File: src/rtl/in_ctrl_pkg.sv
// Shared constants and index helpers for the input tap delay line.
package in_ctrl_pkg;

  localparam int unsigned DEF_WIDTH  = 8;
  localparam int unsigned DEF_TAPS   = 39;
  localparam int unsigned DEF_NUM_CH = 4;

  // Line position feeding tap t of channel c (stride c+1)
  function automatic int unsigned tap_idx(input int unsigned c, input int unsigned t);
    return (t + 1) * (c + 1) - 1;
  endfunction

  function automatic int unsigned fill_w(input int unsigned depth);
    return $clog2(depth + 1);
  endfunction

  function automatic int unsigned ph_w(input int unsigned modulus);
    return (modulus < 2) ? 1 : $clog2(modulus);
  endfunction

endpackage

File: src/rtl/in_ctrl_phase_cnt.sv
// Mod-MOD phase counter advancing on i_adv; o_wrap flags the advance that returns it to 0.
module in_ctrl_phase_cnt
  import in_ctrl_pkg::*;
#(
  parameter int unsigned MOD = 1
) (
  input  logic i_clk,
  input  logic i_rst,
  input  logic i_clr,
  input  logic i_adv,
  output logic o_wrap
);

  localparam int unsigned PW = ph_w(MOD);

  logic [PW-1:0] r_ph;

  assign o_wrap = i_adv & (r_ph == PW'(MOD - 1));

  always_ff @(posedge i_clk or posedge i_rst) begin
    if (i_rst) begin
      r_ph <= '0;
    end else if (i_clr) begin
      r_ph <= '0;
    end else if (i_adv) begin
      r_ph <= o_wrap ? '0 : r_ph + PW'(1);
    end
  end

endmodule

File: src/rtl/in_ctrl_tapline.sv
// Input tap delay line with NUM_CH strided tap sets, fill status and decimation strobes.
// Define TAPLINE_OUT_REG_EN to add one aligned register stage on out/ch_full/dec_strobe.
module in_ctrl_tapline
  import in_ctrl_pkg::*;
#(
  parameter int unsigned WIDTH  = DEF_WIDTH,
  parameter int unsigned TAPS   = DEF_TAPS,
  parameter int unsigned NUM_CH = DEF_NUM_CH
) (
  input  logic                                   clock,
  input  logic                                   reset,
  input  logic                                   in_valid,
  input  logic [WIDTH-1:0]                       in,
  input  logic                                   clear,
  output logic [NUM_CH-1:0][TAPS-1:0][WIDTH-1:0] out,
  output logic [NUM_CH-1:0]                      ch_full,
  output logic [NUM_CH-1:0]                      dec_strobe,
  output logic [fill_w(NUM_CH*TAPS)-1:0]         fill_cnt
);

  localparam int unsigned DEPTH = NUM_CH * TAPS;
  localparam int unsigned FW    = fill_w(DEPTH);

  logic [WIDTH-1:0]                       r_line [DEPTH];
  logic [FW-1:0]                          r_fill;
  logic [FW-1:0]                          w_fill_nxt;
  logic                                   w_accept;
  logic [NUM_CH-1:0]                      w_wrap;
  logic [NUM_CH-1:0]                      w_full_nxt;
  logic [NUM_CH-1:0]                      w_strobe_nxt;
  logic [NUM_CH-1:0]                      r_full;
  logic [NUM_CH-1:0]                      r_strobe;
  logic [NUM_CH-1:0][TAPS-1:0][WIDTH-1:0] w_out;

  assign w_accept = in_valid & ~clear;
  assign fill_cnt = r_fill;

  always_comb begin
    w_fill_nxt = r_fill;
    if (clear) begin
      w_fill_nxt = '0;
    end else if (w_accept && (r_fill != FW'(DEPTH))) begin
      w_fill_nxt = r_fill + FW'(1);
    end
  end

  always_ff @(posedge clock or posedge reset) begin
    if (reset) begin
      for (int unsigned i = 0; i < DEPTH; i++) r_line[i] <= '0;
      r_fill <= '0;
    end else begin
      r_fill <= w_fill_nxt;
      if (clear) begin
        for (int unsigned i = 0; i < DEPTH; i++) r_line[i] <= '0;
      end else if (w_accept) begin
        r_line[0] <= in;
        for (int unsigned i = 1; i < DEPTH; i++) r_line[i] <= r_line[i-1];
      end
    end
  end

  for (genvar c = 0; c < NUM_CH; c++) begin : g_ch
    localparam int unsigned THR = TAPS * (c + 1);

    in_ctrl_phase_cnt #(
      .MOD (c + 1)
    ) u_phase (
      .i_clk  (clock),
      .i_rst  (reset),
      .i_clr  (clear),
      .i_adv  (w_accept),
      .o_wrap (w_wrap[c])
    );

    // Status tracks the post-update count so it lands on the same edge as fill_cnt
    assign w_full_nxt[c]   = (w_fill_nxt >= FW'(THR));
    assign w_strobe_nxt[c] = w_wrap[c] & w_full_nxt[c];
  end

  always_ff @(posedge clock or posedge reset) begin
    if (reset) begin
      r_full   <= '0;
      r_strobe <= '0;
    end else begin
      r_full   <= w_full_nxt;
      r_strobe <= w_strobe_nxt;
    end
  end

  always_comb begin
    w_out = '0;
    for (int unsigned c = 0; c < NUM_CH; c++) begin
      for (int unsigned t = 0; t < TAPS; t++) begin
        w_out[c][t] = r_line[tap_idx(c, t)];
      end
    end
  end

`ifdef TAPLINE_OUT_REG_EN
  logic [NUM_CH-1:0][TAPS-1:0][WIDTH-1:0] r_out;
  logic [NUM_CH-1:0]                      r_full_q;
  logic [NUM_CH-1:0]                      r_strobe_q;

  always_ff @(posedge clock or posedge reset) begin
    if (reset) begin
      r_out      <= '0;
      r_full_q   <= '0;
      r_strobe_q <= '0;
    end else if (clear) begin
      r_out      <= '0;
      r_full_q   <= '0;
      r_strobe_q <= '0;
    end else begin
      r_out      <= w_out;
      r_full_q   <= r_full;
      r_strobe_q <= r_strobe;
    end
  end

  assign out        = r_out;
  assign ch_full    = r_full_q;
  assign dec_strobe = r_strobe_q;
`else
  assign out        = w_out;
  assign ch_full    = r_full;
  assign dec_strobe = r_strobe;
`endif

endmodule
File: config.mk
export PLATFORM = ihp-sg13g2
export DESIGN_NAME = in_ctrl_tapline
export DESIGN_NICKNAME = d
export VERILOG_FILES = /design/src/rtl/in_ctrl_pkg.sv /design/src/rtl/in_ctrl_phase_cnt.sv /design/src/rtl/in_ctrl_tapline.sv
export SDC_FILE = /design/constraint.sdc
export NUM_CORES = 2
export LEC_CHECK = 0
export BUFFER_PORTS_ARGS = -buffer_cell sg13g2_buf_2
export CAP_MARGIN = 15
export CELL_PAD_IN_SITES_DETAIL_PLACEMENT = 1
export CELL_PAD_IN_SITES_GLOBAL_PLACEMENT = 2
export CORE_MARGIN = 20
export CORE_UTILIZATION = 32
export CTS_CLUSTER_DIAMETER = 30
export CTS_CLUSTER_SIZE = 8
export DETAILED_ROUTE_END_ITERATION = 12
export PLACE_DENSITY_LB_ADDON = 0.1
export SLEW_MARGIN = 20
export SYNTH_ARGS = -nofsm -noshare
export SYNTH_HDL_FRONTEND = slang
export SYNTH_SLANG_ARGS = --single-unit
File: constraint.sdc
create_clock -name clock -period 25.1 [get_ports clock]
set_input_delay 5.02 -clock clock [delete_from_list [all_inputs] [get_ports clock]]
set_output_delay 5.02 -clock clock [all_outputs]
set_load 0.01 [all_outputs]
File: ihp-sg13g2_excerpts/config.mk
# Some lines of ihp-sg13g2/config.mk
# A value set with ?= is a default, which the design's own settings replace.
export DONT_USE_CELLS += \
sg13g2_lgcp_1 \
sg13g2_sighold \
sg13g2_slgcp_1 \
sg13g2_dfrbp_2
export IO_PLACER_V ?= Metal2
export IO_PLACER_H ?= Metal3
export MIN_ROUTING_LAYER    ?= Metal2
export MAX_ROUTING_LAYER    ?= Metal5
File: ihp-sg13g2_excerpts/tech.lef
# Some lines of ihp-sg13g2/lef/sg13g2_tech.lef
LAYER Metal2
  TYPE ROUTING ;
  DIRECTION VERTICAL ;
  PITCH 0.48 ;
  WIDTH 0.20 ;
END Metal2
LAYER Metal3
  TYPE ROUTING ;
  DIRECTION HORIZONTAL ;
  PITCH 0.42 ;
  WIDTH 0.20 ;
END Metal3
LAYER Metal4
  TYPE ROUTING ;
  DIRECTION VERTICAL ;
  PITCH 0.48 ;
  WIDTH 0.20 ;
END Metal4
LAYER Metal5
  TYPE ROUTING ;
  DIRECTION HORIZONTAL ;
  PITCH 0.42 ;
  WIDTH 0.20 ;
END Metal5
# Some lines of ihp-sg13g2/lef/sg13g2_stdcell.lef
SITE CoreSite
  CLASS CORE ;
  SIZE 0.48 BY 3.78 ;
END CoreSite
File: ihp-sg13g2_excerpts/setRC.tcl
# Some lines of ihp-sg13g2/setRC.tcl
# kohm/um and pF/um, for estimates until the routed wires are extracted.
set_layer_rc -layer Metal2 -resistance 2.53519E-03 -capacitance 1.69121E-04
set_layer_rc -layer Metal3 -resistance 1.54329E-03 -capacitance 1.82832E-04
set_layer_rc -layer Metal4 -resistance 6.31424E-04 -capacitance 1.66454E-04
set_layer_rc -layer Metal5 -resistance 6.84051E-04 -capacitance 8.57431E-05
set_wire_rc -signal -resistance 2.07259E-03 -capacitance 1.73072E-04
set_wire_rc -clock -resistance 2.48603E-03 -capacitance 1.44812E-04
File: ihp-sg13g2_excerpts/cells.lib
/* Excerpt of the cell library that the flow read, with its values unchanged. It holds, for a
   selection of cell families, the type with the most instances after synthesis. Some cells of the
   worst setup path after synthesis are included. Some of that path's arcs have their delay table,
   with only the index points near the path's slews and loads. Everything else is left out. */
/* ihp-sg13g2/lib/sg13g2_stdcell_typ_1p20V_25C.lib */
library (sg13g2_stdcell_typ_1p20V_25C) {
  delay_model : table_lookup;
  capacitive_load_unit (1,pf);
  leakage_power_unit : "1pW";
  time_unit : "1ns";
  voltage_unit : "1V";
  nom_temperature : 25;
  nom_voltage : 1.2;
  operating_conditions (sg13g2_stdcell_typ_1p20V_25C) {
    process : 1;
    temperature : 25;
    voltage : 1.2;
  }
  lu_table_template (TIMING_DELAY_7x7ds1) {
    variable_1 : input_net_transition;
    variable_2 : total_output_net_capacitance;
  }
  cell (sg13g2_a21oi_1) {
    area : 9.072;
    cell_leakage_power : 114.477;
    pin (Y) {
      direction : "output";
      function : "!((A1*A2)+B1)";
      max_capacitance : 0.3;
    }
    pin (A1) {
      direction : "input";
      capacitance : 0.00301392;
      rise_capacitance : 0.00298592;
      fall_capacitance : 0.00304192;
    }
    pin (A2) {
      direction : "input";
      capacitance : 0.00304949;
      rise_capacitance : 0.00309582;
      fall_capacitance : 0.00300316;
    }
    pin (B1) {
      direction : "input";
      capacitance : 0.00287829;
      rise_capacitance : 0.0029488;
      fall_capacitance : 0.00280779;
    }
  }
  cell (sg13g2_and2_1) {
    area : 9.072;
    pin (X) {
      direction : "output";
      function : "(A*B)";
      max_capacitance : 0.3;
      timing () {
        related_pin : "B";
        timing_sense : positive_unate;
        timing_type : combinational;
        cell_fall (TIMING_DELAY_7x7ds1) {
          index_1 ("0.0186, 0.0966");
          index_2 ("0.001, 0.0234, 0.039");
          values ( \
            "0.0614448, 0.117965, 0.153018", \
            "0.0973659, 0.155017, 0.190214" \
          );
        }
      }
    }
    pin (A) {
      direction : "input";
      capacitance : 0.00254256;
      rise_capacitance : 0.00254437;
      fall_capacitance : 0.00254074;
    }
    pin (B) {
      direction : "input";
      capacitance : 0.00253612;
      rise_capacitance : 0.0025895;
      fall_capacitance : 0.00248274;
    }
  }
  cell (sg13g2_buf_1) {
    area : 7.2576;
    cell_leakage_power : 110.317;
    pin (X) {
      direction : "output";
      function : "A";
      max_capacitance : 0.3;
    }
    pin (A) {
      direction : "input";
      capacitance : 0.00226339;
      rise_capacitance : 0.00229273;
      fall_capacitance : 0.00223405;
    }
  }
  cell (sg13g2_buf_16) {
    area : 45.36;
    pin (X) {
      direction : "output";
      function : "A";
      max_capacitance : 4.8;
      timing () {
        related_pin : "A";
        timing_sense : positive_unate;
        timing_type : combinational;
        cell_rise (TIMING_DELAY_7x7ds1) {
          index_1 ("0.0186, 0.0966, 0.174");
          index_2 ("0.001, 0.3744");
          values ( \
            "0.0559696, 0.129942", \
            "0.09361, 0.168776", \
            "0.118026, 0.195208" \
          );
        }
      }
    }
    pin (A) {
      direction : "input";
      capacitance : 0.0170499;
      rise_capacitance : 0.0173358;
      fall_capacitance : 0.016764;
    }
  }
  cell (sg13g2_dfrbpq_1) {
    area : 48.9888;
    cell_leakage_power : 510.516;
    pin (Q) {
      direction : "output";
      function : "IQ";
      max_capacitance : 0.3;
    }
    pin (CLK) {
      direction : "input";
      capacitance : 0.00276968;
      rise_capacitance : 0.00296935;
      fall_capacitance : 0.00253673;
    }
    pin (D) {
      direction : "input";
      capacitance : 0.00141962;
      rise_capacitance : 0.00140953;
      fall_capacitance : 0.00142972;
    }
    pin (RESET_B) {
      direction : "input";
      capacitance : 0.00508666;
      rise_capacitance : 0.00509659;
      fall_capacitance : 0.00507838;
    }
    ff (IQ,IQN) {
      clear : "RESET_B'";
      clocked_on : "CLK";
      next_state : "D";
    }
  }
  cell (sg13g2_nand2_1) {
    area : 7.2576;
    cell_leakage_power : 81.2456;
    pin (Y) {
      direction : "output";
      function : "!(A*B)";
      max_capacitance : 0.3;
    }
    pin (A) {
      direction : "input";
      capacitance : 0.00288593;
      rise_capacitance : 0.00292764;
      fall_capacitance : 0.00284422;
    }
    pin (B) {
      direction : "input";
      capacitance : 0.00297812;
      rise_capacitance : 0.00309603;
      fall_capacitance : 0.0028602;
    }
  }
  cell (sg13g2_nand3_1) {
    area : 9.072;
    pin (Y) {
      direction : "output";
      function : "!(A*B*C)";
      max_capacitance : 0.3;
      timing () {
        related_pin : "C";
        timing_sense : negative_unate;
        timing_type : combinational;
        cell_fall (TIMING_DELAY_7x7ds1) {
          index_1 ("0.0186, 0.0966");
          index_2 ("0.001, 0.0234");
          values ( \
            "0.0571511, 0.192513", \
            "0.0828929, 0.223763" \
          );
        }
      }
    }
    pin (A) {
      direction : "input";
      capacitance : 0.00287977;
      rise_capacitance : 0.00291574;
      fall_capacitance : 0.0028438;
    }
    pin (B) {
      direction : "input";
      capacitance : 0.00300949;
      rise_capacitance : 0.00311491;
      fall_capacitance : 0.00290407;
    }
    pin (C) {
      direction : "input";
      capacitance : 0.00297917;
      rise_capacitance : 0.00310025;
      fall_capacitance : 0.00285809;
    }
  }
  cell (sg13g2_nor2_1) {
    area : 7.2576;
    cell_leakage_power : 82.9235;
    pin (Y) {
      direction : "output";
      function : "!(A+B)";
      max_capacitance : 0.3;
    }
    pin (A) {
      direction : "input";
      capacitance : 0.00304068;
      rise_capacitance : 0.00301218;
      fall_capacitance : 0.00306918;
    }
    pin (B) {
      direction : "input";
      capacitance : 0.00291906;
      rise_capacitance : 0.00299277;
      fall_capacitance : 0.00284534;
    }
  }
  cell (sg13g2_nor2b_1) {
    area : 9.072;
    pin (Y) {
      direction : "output";
      function : "!(A+!B_N)";
      max_capacitance : 0.3;
      timing () {
        related_pin : "B_N";
        timing_sense : positive_unate;
        timing_type : combinational;
        cell_fall (TIMING_DELAY_7x7ds1) {
          index_1 ("0.0186, 0.0966, 0.174");
          index_2 ("0.001, 0.0234");
          values ( \
            "0.0589287, 0.112919", \
            "0.0923238, 0.147495", \
            "0.113054, 0.169206" \
          );
        }
      }
    }
    pin (A) {
      direction : "input";
      capacitance : 0.00292348;
      rise_capacitance : 0.00299738;
      fall_capacitance : 0.00284958;
    }
    pin (B_N) {
      direction : "input";
      capacitance : 0.00226593;
      rise_capacitance : 0.00229613;
      fall_capacitance : 0.00223574;
    }
  }
}
## After elaboration in Yosys (flattened, before gate mapping)

Cells that the tools add are included.

| storage, ports and cells | value |
|---|---|
| register bits | 1270 |
| bits in latches | 0 |
| RAM bits | 0 |
| memory bits (read-only) | 0 |
| input port bits | 12 |
| output and inout port bits | 1264 |
| word-level logic and storage cells | 204 |
| memories kept | 0 |

| cells by class | value |
|---|---|
| $add $sub $neg | 5 |
| multiply operators | 0 |
| div/mod/pow operators | 0 |
| order comparisons | 4 |
| eq/ne operators | 3 |
| shift operators | 0 |
| muxes and demuxes | 16 |
| bitwise gates (word level) | 11 |
| reduce and logical (&&, ||, !) cells | 2 |

Operators with widths:

| operator | count |
|---|---|
| two-way mux 1248 bit | 2 |
| greater-or-equal comparator 8 x 7 -> 1 bit, second input constant | 2 |
| two-way mux 8 bit | 2 |
| two-way mux 2 bit | 6 |
| AND 1 bit | 9 |
| adder 8 x 1 -> 8 bit, second input constant | 1 |
| greater-or-equal comparator 8 x 6 -> 1 bit, second input constant | 1 |
| greater-or-equal comparator 8 bit, second input constant | 1 |
| != test 8 bit, second input constant | 1 |
| two-way mux 1 bit | 6 |
| adder 2 x 1 -> 2 bit, second input constant | 2 |
| equality test 2 bit, second input constant | 2 |
| adder 1 bit, second input constant | 2 |
| inverter 1 bit | 2 |
| nonzero test 2 bit | 1 |
| logical AND 1 bit | 1 |

## Logic depth before layout (Yosys ltp)

| depth | value |
|---|---|
| word-level depth | 7 |
| mapped depth | 8 |
| gate-level depth less buffers | 4 |

## Hierarchy

From an unflattened synthesis, not the netlist that was laid out.

| second synthesis, totals | value |
|---|---|
| cells, all modules | 6814 |
| area total of the unflattened synthesis | 108729.7 µm² |

By module, submodules not included:

| module | times used | cells each | area an instance (µm²) | seq. area each (µm²) |
|---|---|---|---|---|
| in_ctrl_tapline | 1 | 6783 | 108192.6 | 61921.8 |
| in_ctrl_phase_cnt at g_ch[2].u_phase | 1 | 11 | 186.9 | 98.0 |
| in_ctrl_phase_cnt at g_ch[3].u_phase | 1 | 10 | 177.8 | 98.0 |
| in_ctrl_phase_cnt at g_ch[0].u_phase | 1 | 5 | 87.1 | 49.0 |
| in_ctrl_phase_cnt at g_ch[1].u_phase | 1 | 5 | 85.3 | 49.0 |

## Least setup slack after synthesis

Ideal clock, no wire load.

| timing path | value |
|---|---|
| path kind | input-to-reg |
| start | in in_valid |
| end | reg r_full[1] (netlist: ch_full[1]) |
| library setup time | 0.123 ns |
| arrival | 5.659 ns |
| required time | 24.977 ns |
| path slack | 19.318 ns |
| stages | 7 |
| path buffers | 3 |
| path through | buf_16 nand3_1 buf_4 or4_1 buf_2 and2_1 nor2b_1 |

| on the way | value |
|---|---|
| longest elaborated chain between the ends | 5 |

RTL lines:

| element | RTL line | text |
|---|---|---|
| start, declared | in_ctrl_tapline.sv:12 | `input logic in_valid,` |
| AND 1 bit | in_ctrl_tapline.sv:35 | `assign w_accept = in_valid & ~clear;` |
| logical AND 1 bit | in_ctrl_tapline.sv:42 | `end else if (w_accept && (r_fill != FW'(DEPTH))) begin` |
| two-way mux 8 bit | in_ctrl_tapline.sv:42 |  |
| two-way mux 8 bit | in_ctrl_tapline.sv:40 | `if (clear) begin` |
| greater-or-equal comparator 8 x 7 -> 1 bit | in_ctrl_tapline.sv:76 | `assign w_full_nxt[c] = (w_fill_nxt >= FW'(THR));` |
| net w_full_nxt[1] | in_ctrl_tapline.sv:29 | `logic [NUM_CH-1:0] w_full_nxt;` |
| end signal, assigned | in_ctrl_tapline.sv:85 | `r_full <= w_full_nxt;` |
| end, declared | in_ctrl_tapline.sv:31 | `logic [NUM_CH-1:0] r_full;` |

The timed path passes the listed nets, and every way through them passes these cells.
A chain may end at the register's enable or synchronous reset.

## Final worst setup path

| timing path | value |
|---|---|
| start | in in_valid |
| end | reg r_line, in the netlist out[504] |

| on the way | value |
|---|---|
| longest elaborated chain between the ends | 2 |

RTL lines:

| element | RTL line | text |
|---|---|---|
| AND 1 bit | in_ctrl_tapline.sv:35 |  |
| nonzero test 2 bit (no line) | -- |  |
| end, declared | in_ctrl_tapline.sv:24 | `logic [WIDTH-1:0] r_line [DEPTH];` |

Every way passes these cells.

## The excerpt's cells in the synthesized netlist

Cells by type:

| cell type | count | area (µm²) |
|---|---|---|
| nand2_1 | 2504 | 18173.0 |
| buf_1 | 1448 | 10509.0 |
| dfrbpq_1 | 1270 | 62215.8 |
| a21oi_1 | 1256 | 11394.4 |
| nor2_1 | 17 | 123.4 |
| nand3_1 | 5 | 45.4 |
| and2_1 | 3 | 27.2 |
| nor2b_1 | 3 | 27.2 |
| buf_16 | 1 | 45.4 |
| other types (22) | 278 | 3844.7 |
| all cells | 6785 | 106405.5 |

## Worst setup path after synthesis, arc by arc

Ideal clock, no wire load.

| start of the path | value |
|---|---|
| path kind | input-to-reg |
| input arrival | 5.0200 ns |

Arcs:

| cell type | arc | edge in and out | input transition (ns) | load capacitance (pF) | cell delay (ns) |
|---|---|---|---|---|---|
| buf_16 | A->X | rise->rise | 0.0000 | 0.0344 | 0.0536 |
| nand3_1 | C->Y | rise->fall | 0.0217 | 0.0036 | 0.0736 |
| buf_4 | A->X | fall->fall | 0.0556 | 0.0239 | 0.0962 |
| or4_1 | A->X | fall->fall | 0.0342 | 0.0026 | 0.1977 |
| buf_2 | A->X | fall->fall | 0.0408 | 0.0083 | 0.0812 |
| and2_1 | B->X | fall->fall | 0.0270 | 0.0045 | 0.0741 |
| nor2b_1 | B_N->Y | fall->fall | 0.0256 | 0.0014 | 0.0630 |

| end of the path | value |
|---|---|
| arrival | 5.6593 ns |
| required time | 24.9768 ns |
| path slack | 19.3175 ns |

==> flow_summary.toml <==
[status]
status = "finished, violations left"
violations = "fanout limit"

[route]
ant_nets = 0
dr_total_vias = 46100
drc_errors = 0
viasPerCell = 5.68
drt_wl_total_um = 297000
drt_first_pass_iters = 4
avgRoutedWirePerCell_um = 36.5
drt-initial-drc-count = 1460

[placed_design]
placed_area_um2 = 110000
dp_hpwl_um = 233000
port-buffer-count = 1275
place_congestion = 0.551

[worst_setup_path]
cp_max_fo = 8
crit_buf_inv = 13
critPathRequiredTime_ns = 25.45
cp-end-kind = "flop"
worst_path_max_delay_cell = "buf_1"
cp-start-kind = "input port"
crit_path_frequent_cell = "buf_1"
max_stage_delay_ns = 0.23
critPathTopFamily = "buffers and inverters"
crit_type = "in -> reg"
path_cells = "buf_2, inv_1, buf_1, buf_1, buf_1, buf_1, buf_1, buf_1, buf_1, buf_1, buf_1, buf_1, buf_1, nand2_1, a21oi_1"
crit_arrival_ns = 7.65

[die]
dieWidth_um = 617
die_height_um = 617
start_util = 0.323
core_area_um2 = 329000
die_area_um2 = 380000
fp-row-count = 151
ios = 1276
num_tap_cells = 0

[timing]
fin_crit_ns = 7.31
drv_slew = 0
grt_setup_unrepaired = "no"
final-hold-violation-count = 0
tns_ns = 0
drv_fanout = 1
max_freq_mhz = 137
setup_violations = 0
worst_pin_slew_ns = 0.476
finalCritPeriodShare = 0.291
finClkSkew_ns = 0.0145
relSlewSlack = 0.810

[synthesis]
synth_commonest_cells = "nand2_1, buf_1, dfrbpq_1"
seq_area_frac_synth = 0.585
yosys_warnings = 1
synth.top_cell.area_share = 0.585
synth.avg_cell_area_um2 = 15.7
synthFlopType = "dfrbpq_1"
synth_cells = 6785
synth_most_common_cell = "nand2_1"
synth_nets = 6797
syn-cell-area_um2 = 106000
synth-seq-cells = 1270
synthTopCellsByArea = "dfrbpq_1, nand2_1, a21oi_1"
yosysTopAreaCell = "dfrbpq_1"
yosysUniqueCellTypes = 31

[clocking]
cts.htree.levels = 7
root_buffer = "buf_16"
cts_setup_buffers = 0
clkTransAtPathRegs_ns = 0.02
cts_resized = 0
clockBufferDepth = 4
clock_latency_ns = 0.48
cts_buffers = 594
cts_hold_buffers = 0
tritoncts = "built"
clock-sinks = 1270

[final_layout]
nNetsFinal = 7818
design_area_um2 = 142000
layout-drive-gt1-share = 0.251
syn2layout_area_growth_pct = 33.2

[global_routing]
grt_pass1_vias = 51100
grt_max_degree = 17
gr-total-overflow = 0
track_usage = 0.0974
antenna_found_initial = 0
grt_pass1_wl_um = 429000

[flow_run]
drv_cap = 0

[min_path]
hp-class = "reg -> reg"

[power]
cellPowerDensity_nw_per_um2 = 56.0
fin_total_pwr_mw = 7.95
ir_drop_uv = 3390
leakage_nw = 12300
[worst register-to-register path, stage by stage (launching register included)]
cell,delay [ns]
dfrbpq_1,0.18
buf_1,0.17
nand3_1,0.31
or4_1,0.31
and2_1,0.10
nor2b_1,0.08
[final timing paths]
check	from	to	slack, ns	cells past startpoint
max in group asynchronous	reset	out[551]	17.90	12
worst max register to register	fill_cnt[0]	ch_full[2]	23.82	5
worst min register to register	g_ch[0].u_phase.r_ph	g_ch[0].u_phase.r_ph	0.29	1
worst max-delay path	in_valid	out[504]	17.79	15
min in group asynchronous	reset	out[264]	4.78	2
worst min-delay path	g_ch[0].u_phase.r_ph	g_ch[0].u_phase.r_ph	0.29	1
[per-layer routing]
metal / vias up / wire (um) / GRT usage
Metal2: 22000 / 155000 / 0.227
Metal4: 2 / 1270 / 0.000140
Metal3: 154 / 141000 / 0.168
Metal5: - / 16 / 0
Metal1: 24000 / - / -
[through the flow]
step	instances	setup WS, ns	utilization	hold WS (ns)
2_1_floorplan	6785	9.22	-	0.263
3_3_place_gp	7210	17.34	0.335	0.278
3_5_place_dp	7210	17.24	0.335	0.282
4_1_cts	8119	17.92	0.431	0.257
5_1_grt	8119	17.62	0.431	0.285
6_report	8120	17.79	0.431	0.286
[cells in the final DEF, fill, tap and decap left out, types with 3 or more instances in the layout]
cell type     n
and2_1        3
nor3_1        5
buf_1       832
nand3_1       5
nand2_1    2504
buf_8        18
nand3b_1      3
xor2_1        3
nor2_1       17
nor2b_1       3
dfrbpq_1   1270
buf_2      1275
a21oi_1    1256
inv_1       156
o21ai_1       4
xnor2_1       6
buf_16      657
inv_2        82
[state kept, by name, summed over array words and instances (netlist names)]
signal / cells
out: 760
r_line: 488
fill_cnt: 8
g_ch.u_phase.r_ph: 6
ch_full: 4
dec_strobe: 4
[layout make-up]
class,count,area (um^2)
clock inverter,234,1430
timing repair buffer,2107,17600
clock buffer,675,30200
antenna,1,5.44
inverter,5,29.0
multi-input combinational,3828,30300
fill,21700,187000
sequential,1270,62200
[cells by family (layout without fill, tap and decap cells)]
| kind of cell | Yosys count | in the layout | synth area share |
|---|---|---|---|
| other | 0 | 1 | 0 |
| DFF | 1270 | 1270 | 0.585 |
| xor gates and xnor gates | 9 | 9 | 0.00123 |
| AOI/OAI and AO/OA | 1263 | 1263 | 0.108 |
| buffers and inverters | 1687 | 3021 | 0.131 |
| and+or+nand+nor | 2556 | 2556 | 0.175 |
[power breakdown]
part	total, mW	switching, mW	internal [mW]
logic	0.118	0.0949	0.0221
registers	2.75	0.00162	2.75
clock network	5.08	1.20	3.87
No activity file was read; power rests on OpenSTA's default activity.
